<file path="src/rtl/ws2812_rx_if.sv">
// ws2812_rx_if: serial input and decoded pixel/frame strobes of the WS2812 receiver
interface ws2812_rx_if;
  logic        din;
  logic [23:0] px_data;
  logic        px_valid;
  logic [7:0]  px_num;
  logic        frame_done;
  logic        bit_err;
  logic        busy;
  modport master (input din, output px_data, px_valid, px_num, frame_done, bit_err, busy);
  modport slave (output din, input px_data, px_valid, px_num, frame_done, bit_err, busy);
endinterface

</file>
<file path="src/rtl/ws2812_rx.sv">
// ws2812_rx: decodes a WS2812 single-wire stream into 24-bit pixels with frame/latch detection
module ws2812_rx #(
  parameter int unsigned BIT1_MIN     = 7,
  parameter int unsigned GLITCH_MAX   = 1,
  parameter int unsigned HIGH_MAX     = 24,
  parameter int unsigned LATCH_CYCLES = 600
) (
  input logic         hwclk,
  input logic         reset_n,
  ws2812_rx_if.master rx
);
  typedef enum logic [1:0] {SYNC, IDLE, HIGH, LOW} state_t;
  state_t      state;
  logic        s1, s2, s3, from_low;
  logic [7:0]  hcnt, pcnt;
  logic [15:0] lcnt;
  logic [4:0]  bit_cnt;
  logic [22:0] sr;
  logic        rise, fall, b;
  assign rise    = s2 & ~s3;
  assign fall    = ~s2 & s3;
  assign b       = hcnt >= 8'(BIT1_MIN);
  assign rx.busy = state != IDLE;
  always_ff @(posedge hwclk or negedge reset_n)
    if (!reset_n) begin
      {s1, s2, s3}  <= 3'b000;
      state         <= SYNC;
      from_low      <= 1'b0;
      hcnt          <= '0;
      pcnt          <= '0;
      lcnt          <= '0;
      bit_cnt       <= '0;
      sr            <= '0;
      rx.px_data    <= '0;
      rx.px_valid   <= 1'b0;
      rx.px_num     <= '0;
      rx.frame_done <= 1'b0;
      rx.bit_err    <= 1'b0;
    end else begin
      {s1, s2, s3}  <= {rx.din, s1, s2};
      rx.px_valid   <= 1'b0;
      rx.frame_done <= 1'b0;
      rx.bit_err    <= 1'b0;
      case (state)
        SYNC:
          if (s2) lcnt <= '0;
          else if (lcnt == 16'(LATCH_CYCLES)) begin
            state   <= IDLE;
            bit_cnt <= '0;
            pcnt    <= '0;
          end else lcnt <= lcnt + 16'd1;
        IDLE:
          if (rise) begin
            state    <= HIGH;
            hcnt     <= 8'd1;
            from_low <= 1'b0;
          end
        HIGH:
          if (hcnt > 8'(HIGH_MAX)) begin
            rx.bit_err <= 1'b1;
            state      <= SYNC;
            lcnt       <= '0;
          end else if (fall) begin
            // short pulses are noise: resume the interrupted low state, lcnt untouched
            if (hcnt <= 8'(GLITCH_MAX)) state <= from_low ? LOW : IDLE;
            else begin
              sr    <= {sr[21:0], b};
              lcnt  <= '0;
              state <= LOW;
              if (bit_cnt == 5'd23) begin
                rx.px_data  <= {sr, b};
                rx.px_valid <= 1'b1;
                rx.px_num   <= pcnt;
                pcnt        <= pcnt + 8'(pcnt != 8'hff);
                bit_cnt     <= '0;
              end else bit_cnt <= bit_cnt + 5'd1;
            end
          end else hcnt <= hcnt + 8'(hcnt != 8'hff);
        LOW:
          if (rise) begin
            state    <= HIGH;
            hcnt     <= 8'd1;
            from_low <= 1'b1;
          end else if (lcnt == 16'(LATCH_CYCLES)) begin
            rx.frame_done <= 1'b1;
            rx.bit_err    <= bit_cnt != 5'd0;
            state         <= IDLE;
            bit_cnt       <= '0;
            pcnt          <= '0;
          end else lcnt <= lcnt + 16'd1;
        default: state <= SYNC;
      endcase
    end
endmodule
</file>
<file path="src/flat_wrapper.sv">
// flat-port wrapper written by rule: the top's interface ports become plain ports
module ws2812_rx_flat 
#(
  parameter int unsigned BIT1_MIN     = 7,
  parameter int unsigned GLITCH_MAX   = 1,
  parameter int unsigned HIGH_MAX     = 24,
  parameter int unsigned LATCH_CYCLES = 600
)
  (hwclk, reset_n, rx_din, rx_px_data, rx_px_valid, rx_px_num, rx_frame_done, rx_bit_err, rx_busy);
  ws2812_rx_if rx_i ();
  input logic hwclk;
  input logic reset_n;
  input wire logic [$bits(rx_i.din)-1:0] rx_din;
  output wire logic [$bits(rx_i.px_data)-1:0] rx_px_data;
  output wire logic [$bits(rx_i.px_valid)-1:0] rx_px_valid;
  output wire logic [$bits(rx_i.px_num)-1:0] rx_px_num;
  output wire logic [$bits(rx_i.frame_done)-1:0] rx_frame_done;
  output wire logic [$bits(rx_i.bit_err)-1:0] rx_bit_err;
  output wire logic [$bits(rx_i.busy)-1:0] rx_busy;
  assign rx_i.din = rx_din;
  assign rx_px_data = rx_i.px_data;
  assign rx_px_valid = rx_i.px_valid;
  assign rx_px_num = rx_i.px_num;
  assign rx_frame_done = rx_i.frame_done;
  assign rx_bit_err = rx_i.bit_err;
  assign rx_busy = rx_i.busy;
  ws2812_rx #(.BIT1_MIN(BIT1_MIN), .GLITCH_MAX(GLITCH_MAX), .HIGH_MAX(HIGH_MAX), .LATCH_CYCLES(LATCH_CYCLES)) u_core (.hwclk(hwclk), .reset_n(reset_n), .rx(rx_i));
endmodule
</file>
<file path="config.mk">
export PLATFORM = ihp-sg13g2
export DESIGN_NAME = ws2812_rx_flat
export DESIGN_NICKNAME = d
export VERILOG_FILES = /design/src/rtl/ws2812_rx_if.sv /design/src/rtl/ws2812_rx.sv /design/src/flat_wrapper.sv
export SDC_FILE = /design/constraint.sdc
export NUM_CORES = 1
export LEC_CHECK = 0
export ABC_AREA = 1
export ABC_CLOCK_PERIOD_IN_PS = 1200
export BUFFER_PORTS_ARGS = -buffer_cell sg13g2_buf_2
export CAP_MARGIN = 40
export CORE_UTILIZATION = 40
export CTS_BUF_LIST = sg13g2_buf_8 sg13g2_buf_16
export DETAILED_ROUTE_END_ITERATION = 7
export GPL_ROUTABILITY_DRIVEN = 0
export SETUP_SLACK_MARGIN = 0.02
export SLEW_MARGIN = 20
export SYNTH_ARGS = -nofsm -noshare
export SYNTH_HDL_FRONTEND = slang
export SYNTH_SLANG_ARGS = --single-unit
</file>
<file path="constraint.sdc">
create_clock -name hwclk -period 1.2 [get_ports hwclk]
set_input_delay 0.06 -clock hwclk [delete_from_list [all_inputs] [get_ports hwclk]]
set_output_delay 0.06 -clock hwclk [all_outputs]
set_load 0.05 [all_outputs]
</file>
# After elaboration in Yosys (flattened, before gate mapping)
# Cells that the tools add are included.
# Widths: inputs -> output; s select.
# word_totals
regBits,101
# op_classes
n_addsub,4
magnitude_cmp,3
eq_ne,20
mux,51
n_bitwise,6
reduce_logical,14
# op_table
operator,count
$mux 16,6
$mux 8,10
$pmux 16 s3,1
$mux 5,7
$pmux 8 s3,1
$add 16x1->16 const B,1
$add 8x1->8,2
$eq 16x10->1 const B,1
$mux 2,8
$ne 8x8->1 const B,2
$pmux 8 s2,1
$pmux 5 s3,1
$mux 1,13
$ne 2x1->1 const B,6
$reduce_and 4->1,3
$ne 2x2->1 const B,5
$ge 8x3->1 const B,1
$gt 8x5->1 const B,1
$le 8x1->1 const B,1
$pmux 2 s4,1
$reduce_and 7->1,1
$reduce_and 3->1,2
$reduce_and 6->1,1
$add 5x1->5 const B,1
14 further kinds,21

# Longest topological paths before layout
# Gate-level depths: netlist of the first run.
# logic_depth
word_depth,7
depth_mapped,12
depth_no_buf,12

# Least setup slack after synthesis of the first run
# OpenSTA, ideal clock, no wires.
# synth_timing
kind,register to register
startpoint,register u_core.state[0]
endpoint,register u_core.rx.px_data[23] (netlist name)
setup_ns,0.123
arrival_ns,1.005
path_slack_ns,0.071
path_stages_with_launch,11
path_buffers,2
period_less_slack_ns,1.129
cell_sequence,dfrbpq_1 inv_1 nand2_2 inv_2 nand3_1 inv_1 nand3_1 nor2b_1 buf_2 buf_8 mux2_1
# synth_between
elab_chain_len,2
# synth_rtl
element,line_no,rtl
"start, declared",ws2812_rx.sv:13,state_t state;
"start signal, assigned",ws2812_rx.sv:65,if (hcnt <= 8'(GLITCH_MAX)) state <= from_low ? LOW : IDLE;
$eq 2x2->1,ws2812_rx.sv:44,case (state)
$reduce_and 5->1 (no source line),n/a,
# No other way between the ends.
# A chain may end at the register's enable or synchronous reset.

# Worst setup path in the final report of the first run
# layout_timing
startpoint,register u_core.lcnt[2]
endpoint,register u_core.lcnt[15]
# layout_between
elab_chain_len,4
word_cells_on_any_way,6
classes_between,1 x add/sub; 1 x eq/ne; 4 x mux
# layout_rtl
element,line_no,rtl
"start, declared",ws2812_rx.sv:16,logic [15:0] lcnt;
"start signal, assigned",ws2812_rx.sv:51,end else lcnt <= lcnt + 16'd1;
"start signal, assigned",ws2812_rx.sv:90,end else lcnt <= lcnt + 16'd1;
$add 16x1->16 or $eq 16x10->1 (tied branches),n/a,
$mux 16 *,"ws2812_rx.sv:47, ws2812_rx.sv:84",
"$mux 16, on equally long branches","ws2812_rx.sv:80, ws2812_rx.sv:46",
$pmux 16 s3 *,ws2812_rx.sv:44,
# Every way passes the cells marked *; elsewhere a longest branch is shown, timed or not. The select of a mux whose other input is x is not followed.

==> key figures, run 1 <==
Timing
  • Max-fanout violation count: 1
  • Worst-margin pin slew: 0.314 ns
  • Hold WS: 0.193 ns
  • Slew HR: 0.875
  • Fmax: 779 MHz
  • Period minus WS final: 1.28 ns
  • Max-slew violation count: 0
  • Final setup vio count: 43
  • PnR worst setup slack: -0.0843 ns
  • Unrepaired setup endpoints after global routing: yes
  • Count of final hold-check violations: 0
  • Final period utilization: 1.07
  • Setup Total Neg Slack: -1.43 ns
  • Worst clock skew: 0.00393 ns

Global route
  • Metal2 GRT Util: 0.165
  • Remaining global-route overflow: 0
  • Initial antenna violation count: 0
  • Largest net degree at the start of global routing: 17
  • GR Util Metal4: 0.00369
  • Grt peak-use layer: Metal2
  • Metal3 usage: 0.0979
  • Total track usage: 0.0648
  • Vias in the first global route: 4058
  • First-pass GRT wire length: 24.3 mm

Clocking
  • Skew-Pair Late Insertion Delay: 0.29 ns
  • Root buf cell: buf_8
  • CTS sink count: 101
  • CTS H-tree depth: 4
  • Clock slew at reported path FFs: 0.03 ns
  • Longest Clk Path Bufs: 2
  • TritonCTS clock tree: done
  • TritonCTS Buffers: 17

Critical path
  • Buffers & Inverters on Critical Path: 1
  • Crit-path slowest cell: dfrbpq_2
  • Crit. End Element: register
  • CP cell instances: buf_8 -> nand2_2 -> nor2_2 -> nand2_2 -> nor2_2 -> nand3_1 -> nor3_2 -> nand3_1 -> nand2_1 -> nand2_1 -> nor2b_1
  • Max incr delay on CP: 0.20 ns
  • CP startpoint kind: register
  • R2R Path End: u_core.lcnt[15]
  • R2R depth: 11
  • Crit path kind: reg2reg
  • Worst EP arrival: 1.46 ns
  • Worst Path Required: 1.37 ns
  • CP delay by family, top: simple AND/OR/NAND/NOR gates
  • Reg2Reg Setup Slack: -0.08 ns
  • Crit-path max FO: 5
  • Reg2reg start: u_core.lcnt[2]

Hold path
  • Hold path endpoint: u_core.s2
  • WHS Path Cells: 0
  • Hold Crit Start: u_core.s1
  • Min-delay worst type: reg2reg

Layout
  • Commonest non-fill, non-tap cell in the layout: buf_1
  • Layout Nets: 709
  • Final instance area: 0.0115 mm^2
  • Area Growth Syn to Fin: 39.5%
  • ANT cells: 0
  • Final Util: 0.575
  • Layout cell share with drive strength beyond 1: 0.319
  • Commonest non-fill, non-tap cells in the layout: buf_1, dfrbpq_1, inv_1

Pwr
  • Int Pwr: 0.00663 W
  • Combinational power share: 0.015
  • Psw: 0.00110 W
  • Sequential power share: 0.592
  • Power Dens Cells: 671 mW/mm^2
  • Tot Pwr: 0.00773 W
  • P_leak: 627 nW
  • Switching power as a share of total power: 0.142
  • Peak supply drop: 24.7 mV
  • Clock power share: 0.393

Drt
  • Remaining DRCs: 0
  • Via count: 4151
  • DR iter-0 viols: 245
  • Via/cell ratio: 5.81
  • Final WL: 16.0 mm
  • Average wire per standard cell: 22.4 um
  • First-pass iteration count of the detailed router: 8
  • DRT antenna net count: 0

Place
  • I/O Buffers: 38
  • Area post-placement: 0.00936 mm^2
  • Post-DP HPWL: 10.3 mm

Logic synthesis
  • Synth warnings: 1
  • Top cell type's share of synthesized area: 0.600
  • Mapped Area: 0.00825 mm^2
  • Register area share after synthesis: 0.600
  • Post-Synthesis Mean Instance Area: 16.2 um^2
  • Synth unique cells: 24
  • Area leader, netlist: dfrbpq_1
  • Synthesized instance count: 509
  • Synth Net Count: 512
  • #FFs+latches synth: 101
  • Area contributors post-synth: dfrbpq_1, nand2_1, nor2_1

Floorplan
  • Taps Inserted: 0
  • Placeable Area: 0.0200 mm^2
  • Ports: 39
  • Die height: 179 um
  • Die W: 179 um
  • Die footprint: 0.0319 mm^2
  • Site Rows: 37
  • Starting density of the core: 0.412

Flow run
  • Max_cap viols: 0

Status
  • Status: complete, but fails checks
  • Violated checks: max-fanout violations, negative setup slack
[cell type report]
cell class / count / area, um^2
repair buffers: 195 / 2170
fillers: 1018 / 8500
multi-input cells: 320 / 3110
clock inverters: 11 / 59.9
flip-flops and latches: 101 / 4970
clock buffers: 17 / 749
inverters: 71 / 446
[registers in the layout (all words and copies together) (netlist names)]
register,count
u_core.hcnt,8
u_core.lcnt,16
u_core.rx.frame_done,1
u_core.s3,1
u_core.s2,1
u_core.rx.bit_err,1
u_core.pcnt,8
u_core.rx.px_data,24
u_core.rx.px_num,8
u_core.from_low,1
u_core.state,2
u_core.rx.px_valid,1
u_core.sr,23
u_core.bit_cnt,5
u_core.s1,1
[power by group through the flow]
stage	clock, W	combinational (W)	sequential, W
after CTS	0.00307	0.000105	0.00457
after global routing	0.00320	0.000131	0.00457
after global placement	0	0.0000905	0.00461
final	0.00303	0.000119	0.00457
after floorplan	0	0.0000215	0.00461
after detailed placement	0	0.0000932	0.00461
[per-stage QoR]
| stage | instances | worst slack (ns) |
|---|---|---|
| finish | 715 | -0.0843 |
| global route | 715 | -0.190 |
| CTS | 702 | -0.0362 |
| detailed placement | 634 | -0.0658 |
| global placement | 634 | -0.00178 |
| floorplan | 509 | 0.0714 |
[worst max-delay path by stage]
| stage | to | start | slack, ns | depth (start not counted) |
|---|---|---|---|---|
| 2_1_floorplan | u_core.rx.px_data[23] | u_core.state[0] | 0.07 | 10 |
| 3_3_place_gp | u_core.rx.px_data[23] | u_core.hcnt[1] | -0.002 | 10 |
| 5_1_grt | u_core.lcnt[14] | u_core.lcnt[2] | -0.19 | 11 |
| 4_1_cts | u_core.rx.px_data[1] | u_core.hcnt[1] | -0.04 | 12 |
| 6_report | u_core.lcnt[15] | u_core.lcnt[2] | -0.08 | 11 |
| 3_5_place_dp | u_core.rx.px_data[23] | u_core.hcnt[1] | -0.07 | 10 |
[layer usage]
layer | routed length, um | up-vias
Metal4 | 977 | 3
Metal5 | 7 | -
Metal3 | 6360 | 147
Metal1 | - | 2126
Metal2 | 8690 | 1875
[Yosys cell counts]
master	count
buf_8	1
nand2_1	90
a21o_1	3
o21ai_1	39
and2_1	1
inv_1	67
nor3_1	24
nand4_1	6
nor2b_1	9
xnor2_1	2
nor2_1	70
inv_2	4
nor2_2	2
buf_2	9
buf_1	3
dfrbpq_1	101
nand3b_1	1
nor3_2	2
a21oi_1	38
buf_4	4
nand2_2	5
nand3_1	19
nand2b_1	4
mux2_1	5
[kinds of logic (layout without fill, tap and decap cells)]
| kind of cell | Yosys count | after routing | synth area share |
|---|---|---|---|
| AO/OA/AOI/OAI | 80 | 80 | 0.0893 |
| AND/OR/NAND/NOR | 233 | 233 | 0.226 |
| buffers and inverters | 88 | 294 | 0.0702 |
| XOR/XNOR | 2 | 2 | 0.00352 |
| multiplexers | 5 | 5 | 0.0110 |
| flip-flops | 101 | 101 | 0.600 |
[repair_timing]
item	in CTS	in global routing
endpoints found under the setup margin	69	90
endpoints found under the hold margin	3	0
setup buffers	40	21
gates resized for setup	54	122
pin swaps	27	48
hold buffers	2	0
(Power assumes the default switching activity.)
==> run 2: changes to the inputs <==
--- a/config.mk
+++ b/config.mk
@@ -13,6 +13,7 @@
 export CTS_BUF_LIST = sg13g2_buf_8 sg13g2_buf_16
 export DETAILED_ROUTE_END_ITERATION = 7
 export GPL_ROUTABILITY_DRIVEN = 0
+export PLACE_DENSITY = 0.71
 export SETUP_SLACK_MARGIN = 0.02
 export SLEW_MARGIN = 20
 export SYNTH_ARGS = -nofsm -noshare
==> run 2 against run 1 <==
- the run still ends with max-fanout violations, negative setup slack unresolved
- fmax shrank 8.9%
- die area is the same
- register-to-register slack lost 0.13 ns
- setup slack lost 0.13 ns
- total power grew 0.49%
- highest routed layer is now Metal4
==> key figures, run 2 (synthesized netlist as in run 1, its figures left out) <==
Status
  • Status: complete, but fails checks
  • Violated checks: max-fanout violations, negative setup slack

Global route
  • First-pass GRT wire length: 25.1 mm (+3.3%)
  • Initial antenna violation count: 0 (unchanged)
  • Total track usage: 0.0669 (+0.00212)
  • Vias in the first global route: 4144 (+2.1%)
  • Remaining global-route overflow: 0 (unchanged)
  • Largest net degree at the start of global routing: 17 (unchanged)

Critical path
  • Crit-path max FO: 5 (unchanged)
  • Crit path kind: reg2reg
  • CP delay by family, top: buffers and inverters
  • CP cell instances: nor3_2 -> buf_1 -> nand2_2 -> nor2b_1 -> inv_1 -> nand3_1 -> buf_2 -> buf_2 -> buf_8 -> buf_1 -> o21ai_1
  • Buffers & Inverters on Critical Path: 6 (+5)
  • Max incr delay on CP: 0.19 ns (about the same)
  • Worst Path Required: 1.36 ns (about the same)
  • Crit. End Element: register
  • Crit-path slowest cell: dfrbpq_2
  • Worst EP arrival: 1.57 ns (+0.11 ns)
  • CP startpoint kind: register

Layout
  • Max reg flops: 24 (unchanged)
  • Layout Nets: 712 (+0.42%)
  • Commonest non-fill, non-tap cell in the layout: buf_1
  • Area Growth Syn to Fin: 45.1%
  • Final instance area: 0.0120 mm^2 (+4.0%)
  • Commonest non-fill, non-tap cells in the layout: buf_1, dfrbpq_1, inv_1
  • Fillers: 920 (-9.6%)
  • Largest reg by FF count: u_core.rx.px_data
  • Biggest regs: u_core.rx.px_data x24, u_core.sr x23, u_core.lcnt x16
  • ANT cells: 0 (unchanged)
  • Layout cell share with drive strength beyond 1: 0.384 (+0.0655)

Drt
  • Final WL: 17.9 mm (+12%)
  • DRT antenna net count: 0 (unchanged)
  • Via count: 4252 (+2.4%)
  • First-pass iteration count of the detailed router: 4 (-4)
  • Via/cell ratio: 5.92 (+2.0%)
  • Remaining DRCs: 0 (unchanged)
  • Average wire per standard cell: 24.9 um (+11%)
  • DR iter-0 viols: 243 (-0.82%)

Floorplan
  • Ports: 39 (unchanged)
  • Placeable Area: 0.0200 mm^2 (unchanged)
  • Taps Inserted: 0 (unchanged)
  • Site Rows: 37 (unchanged)
  • Die height: 179 um (unchanged)
  • Die footprint: 0.0319 mm^2 (unchanged)
  • Die W: 179 um (unchanged)
  • Starting density of the core: 0.412 (unchanged)

Place
  • Post-DP HPWL: 10.6 mm (+2.4%)
  • Pre-CTS setup slack: -0.227 ns (-0.161 ns)
  • I/O Buffers: 38 (unchanged)
  • Area post-placement: 0.00953 mm^2 (+1.9%)

Clocking
  • Root buf cell: buf_8
  • Longest Clk Path Bufs: 2 (unchanged)
  • CTS sink count: 101 (unchanged)
  • TritonCTS clock tree: done
  • Clock slew at reported path FFs: 0.03 ns (about the same)
  • CTS H-tree depth: 4 (unchanged)
  • TritonCTS Buffers: 17 (unchanged)
  • Skew-Pair Late Insertion Delay: 0.30 ns (about the same)

Timing
  • Final setup vio count: 85 (+98%)
  • Unrepaired setup endpoints after global routing: yes
  • Period minus WS final: 1.41 ns (+0.126 ns)
  • Max-fanout violation count: 1 (unchanged)
  • Worst-margin pin slew: 0.279 ns (-0.0360 ns)
  • Fmax: 709 MHz (-8.9%)
  • Worst clock skew: 0.0206 ns (+0.0167 ns)
  • Slew HR: 0.889 (+0.0143)
  • PnR worst setup slack: -0.210 ns (-0.126 ns)
  • Final period utilization: 1.17 (+0.105)
  • Max-slew violation count: 0 (unchanged)
  • Count of final hold-check violations: 0 (unchanged)

Hold path
  • Min-delay worst type: in2async

Pwr
  • P_leak: 624 nW (-0.48%)
  • Peak supply drop: 12.5 mV (-49%)
  • Power Dens Cells: 649 mW/mm^2 (-3.4%)

Flow run
  • Max_cap viols: 0 (unchanged)
run 2: what timing repair did:
| action | CTS | global route |
|---|---|---|
| hold buffers | 1 | 0 |
| gates resized for setup | 119 | 123 |
| endpoints found under the setup margin | 78 | 89 |
| endpoints found under the hold margin | 1 | 0 |
| setup buffers | 15 | 16 |
| pin swaps | 33 | 34 |
run 2: path summary, 6_finish.rpt:
kind | from | to | slack (ns) | cells past startpoint
setup reg to reg | u_core.hcnt[7] | u_core.sr[2] | -0.21 | 11
hold / removal | reset_n | u_core.lcnt[14] | 0.04 | 1
setup / recovery | u_core.hcnt[7] | u_core.sr[2] | -0.21 | 11
min in group hwclk | u_core.s1 | u_core.s2 | 0.19 | 0
max in group asynchronous | reset_n | u_core.hcnt[0] | 0.53 | 5
hold reg to reg | u_core.s1 | u_core.s2 | 0.19 | 0
run 2: metal layers:
layer	vias to the layer above	global-route usage	wire, um
Metal3	157	0.0908	6300
Metal5	-	0	0
Metal4	0	0.00341	1130
Metal2	1966	0.184	10500
Metal1	2129	-	-
run 2: layout make-up:
| type | count | area (um^2) | area share |
|---|---|---|---|
| Sequential cell | 101 | 4960 | 0.415 |
| Multi-Input combinational cell | 320 | 3290 | 0.275 |
| Timing Repair Buffer | 198 | 2480 | 0.208 |
| Clock buffer | 17 | 749 | 0.0626 |
| Inverter | 71 | 421 | 0.0352 |
| Clock inverter | 11 | 59.9 | 0.00500 |
run 2: report_power, final:
| part | switching [W] | internal, W |
|---|---|---|
| Sequential | 0.00000557 | 0.00456 |
| Clock | 0.00105 | 0.00202 |
| Combinational | 0.0000776 | 0.0000475 |
| Total | 0.00113 | 0.00663 |
run 2: per-stage QoR:
stage	power, W	hold WS, ns	setup TNS [ns]	std cells	util
detailed placement	0.00472	0.152	-7.61	660	0.476
CTS	0.00775	0.0364	-2.15	704	0.557
finish	0.00776	0.0385	-9.35	718	0.598
global placement	0.00471	0.153	-4.07	659	0.476
floorplan	0.00463	0.0922	0	509	-
global route	0.00793	0.0213	-15.68	718	0.598
==> run 3: changes to the inputs <==
--- a/config.mk
+++ b/config.mk
@@ -14,7 +14,6 @@
 export DETAILED_ROUTE_END_ITERATION = 7
 export GPL_ROUTABILITY_DRIVEN = 0
 export PLACE_DENSITY = 0.71
-export SETUP_SLACK_MARGIN = 0.02
 export SLEW_MARGIN = 20
 export SYNTH_ARGS = -nofsm -noshare
 export SYNTH_HDL_FRONTEND = slang
==> run 3 against run 2 <==
- sequential power about the same
- die area unchanged
- first-iteration DRC count increased by 20%
- critical path type unchanged
- the flow still finishes with violations (max-fanout violations, negative setup slack)
- largest power group unchanged
- largest cell class unchanged
==> key figures, run 3 (synthesized netlist as in run 1, its figures left out) <==
Drt
  • First-pass iteration count of the detailed router: 4 (unchanged)
  • Remaining DRCs: 0 (unchanged)
  • DRT antenna net count: 0 (unchanged)
  • Final WL: 17.9 mm (-0.12%)
  • DR iter-0 viols: 292 (+20%)
  • Via/cell ratio: 5.97 (+0.89%)
  • Via count: 4284 (+0.75%)
  • Average wire per standard cell: 24.9 um (about the same)

Layout
  • Layout cell share with drive strength beyond 1: 0.378 (-0.00644)
  • Commonest non-fill, non-tap cell in the layout: buf_1
  • Final Util: 0.595 (-0.00327)
  • Layout Nets: 711 (-0.14%)
  • Commonest non-fill, non-tap cells in the layout: buf_1, dfrbpq_1, inv_1
  • Max reg flops: 24 (unchanged)
  • FF+latch area: 0.00497 mm^2 (+0.11%)
  • Area of the multi-input gates: 0.00327 mm^2 (-0.77%)
  • Area Growth Syn to Fin: 44.3%
  • Largest reg by FF count: u_core.rx.px_data
  • Biggest regs: u_core.rx.px_data x24, u_core.sr x23, u_core.lcnt x16
  • ANT cells: 0 (unchanged)
  • Final instance area: 0.0119 mm^2 (-0.55%)
  • Fillers: 937 (+1.8%)

Place
  • Post-DP HPWL: 10.6 mm (unchanged)
  • I/O Buffers: 38 (unchanged)
  • Pre-CTS setup slack: -0.227 ns (unchanged)
  • Area post-placement: 0.00953 mm^2 (unchanged)

Global route
  • Vias in the first global route: 4102 (-1.0%)
  • Initial antenna violation count: 0 (unchanged)
  • First-pass GRT wire length: 24.7 mm (-1.5%)
  • Largest net degree at the start of global routing: 17 (unchanged)
  • Remaining global-route overflow: 0 (unchanged)
  • Total track usage: 0.0659 (-0.00103)

Timing
  • Period minus WS final: 1.37 ns (-0.0383 ns)
  • Worst clock skew: 0.00533 ns (-0.0153 ns)
  • Hold WS: 0.0387 ns (+0.000280 ns)
  • Fmax: 729 MHz (+2.8%)
  • Worst-margin pin slew: 0.291 ns (+0.0123 ns)
  • PnR worst setup slack: -0.171 ns (+0.0383 ns)
  • Final period utilization: 1.14 (-0.0319)
  • Count of final hold-check violations: 0 (unchanged)
  • Final setup vio count: 81 (-4.7%)
  • Slew HR: 0.884 (-0.00492)
  • Unrepaired setup endpoints after global routing: yes
  • Max-fanout violation count: 1 (unchanged)
  • Max-slew violation count: 0 (unchanged)

Clocking
  • Longest Clk Path Bufs: 2 (unchanged)
  • CTS H-tree depth: 4 (unchanged)
  • TritonCTS clock tree: done
  • TritonCTS Buffers: 17 (unchanged)
  • Root buf cell: buf_8
  • Skew-Pair Late Insertion Delay: 0.29 ns (about the same)
  • CTS sink count: 101 (unchanged)
  • Clock slew at reported path FFs: 0.03 ns (about the same)

Critical path
  • Crit path kind: reg2reg
  • R2R Path End: u_core.lcnt[14]
  • Reg2reg start: u_core.lcnt[5]
  • Crit-path max FO: 5 (unchanged)
  • R2R depth: 11 (unchanged)
  • Reg2Reg Setup Slack: -0.17 ns (+0.04 ns)
  • Worst Path Required: 1.37 ns (about the same)
  • Worst EP arrival: 1.54 ns (-0.03 ns)
  • CP startpoint kind: register
  • Crit. End Element: register

Floorplan
  • Starting density of the core: 0.412 (unchanged)
  • Die footprint: 0.0319 mm^2 (unchanged)
  • Site Rows: 37 (unchanged)
  • Die height: 179 um (unchanged)
  • Ports: 39 (unchanged)
  • Die W: 179 um (unchanged)
  • Placeable Area: 0.0200 mm^2 (unchanged)
  • Taps Inserted: 0 (unchanged)

Status
  • Violated checks: max-fanout violations, negative setup slack
  • Status: complete, but fails checks

Pwr
  • Peak supply drop: 14.8 mV (+18%)
  • Power Dens Cells: 651 mW/mm^2 (+0.42%)
  • Tot Pwr: 0.00775 W (-0.13%)
  • P_leak: 625 nW (+0.20%)

Flow run
  • Max_cap viols: 0 (unchanged)

Hold path
  • Min-delay worst type: in2async
==> run 3: final cells by class <==
| type | instances | area share |
|---|---|---|
| clock buffers | 17 | 0.0630 |
| clock inverters | 11 | 0.00503 |
| inverters | 71 | 0.0361 |
| multi-input cells | 320 | 0.274 |
| flip-flops and latches | 101 | 0.417 |
| repair buffers | 197 | 0.204 |
==> run 3: worst max path at each step <==
stage	startpoint	end	slack, ns	cells past startpoint
finish	u_core.lcnt[5]	u_core.lcnt[14]	-0.17	11
global route	u_core.lcnt[7]	u_core.lcnt[14]	-0.28	11
CTS	u_core.hcnt[5]	u_core.rx.px_num[7]	-0.08	10
detailed placement	u_core.hcnt[7]	u_core.rx.px_data[8]	-0.23	9
global placement	u_core.hcnt[1]	u_core.rx.px_num[3]	-0.14	10
floorplan	u_core.state[0]	u_core.rx.px_data[23]	0.07	10
==> run 3: stage by stage <==
step / cells / setup TNS, ns
2_1_floorplan: 509 / 0
6_report: 717 / -4.10
5_1_grt: 717 / -12.10
3_5_place_dp: 660 / -7.61
4_1_cts: 700 / -1.97
3_3_place_gp: 659 / -4.07
==> run 3: layer usage <==
| layer | GRT usage | share of wire | wire length (um) |
|---|---|---|---|
| Metal2 | 0.180 | 0.58 | 10400 |
| Metal3 | 0.0902 | 0.35 | 6300 |
| Metal4 | 0.00341 | 0.064 | 1140 |
| Metal5 | 0 | 0 | 0 |
==> run 3: timing repair <==
| action | 4_1_cts | 5_1_grt |
|---|---|---|
| hold buffers | 1 | 0 |
| gates cloned | 0 | 0 |
| resized for setup | 96 | 139 |
| endpoints found under the hold margin | 1 | 0 |
| setup endpoints to repair | 76 | 89 |
| pin swaps | 20 | 33 |
| setup buffers | 12 | 23 |
==> run 3: critical path, stage by stage, from the launching register on <==
cell and delay [ns]:
dfrbpq_2 0.19, buf_2 0.09, nand2_2 0.05, nor2_2 0.07, nand2_2 0.07, nor2_2 0.07
nand3_1 0.14, nor3_2 0.21, nand3_1 0.17, nand2_1 0.09, nand2_2 0.06, nor2_2 0.04
==> run 3: power by group <==
group          total [W]  switching (W)  internal, W
logic           0.000125      0.0000789    0.0000456
clock network    0.00306        0.00104      0.00202
registers        0.00457     0.00000549      0.00456
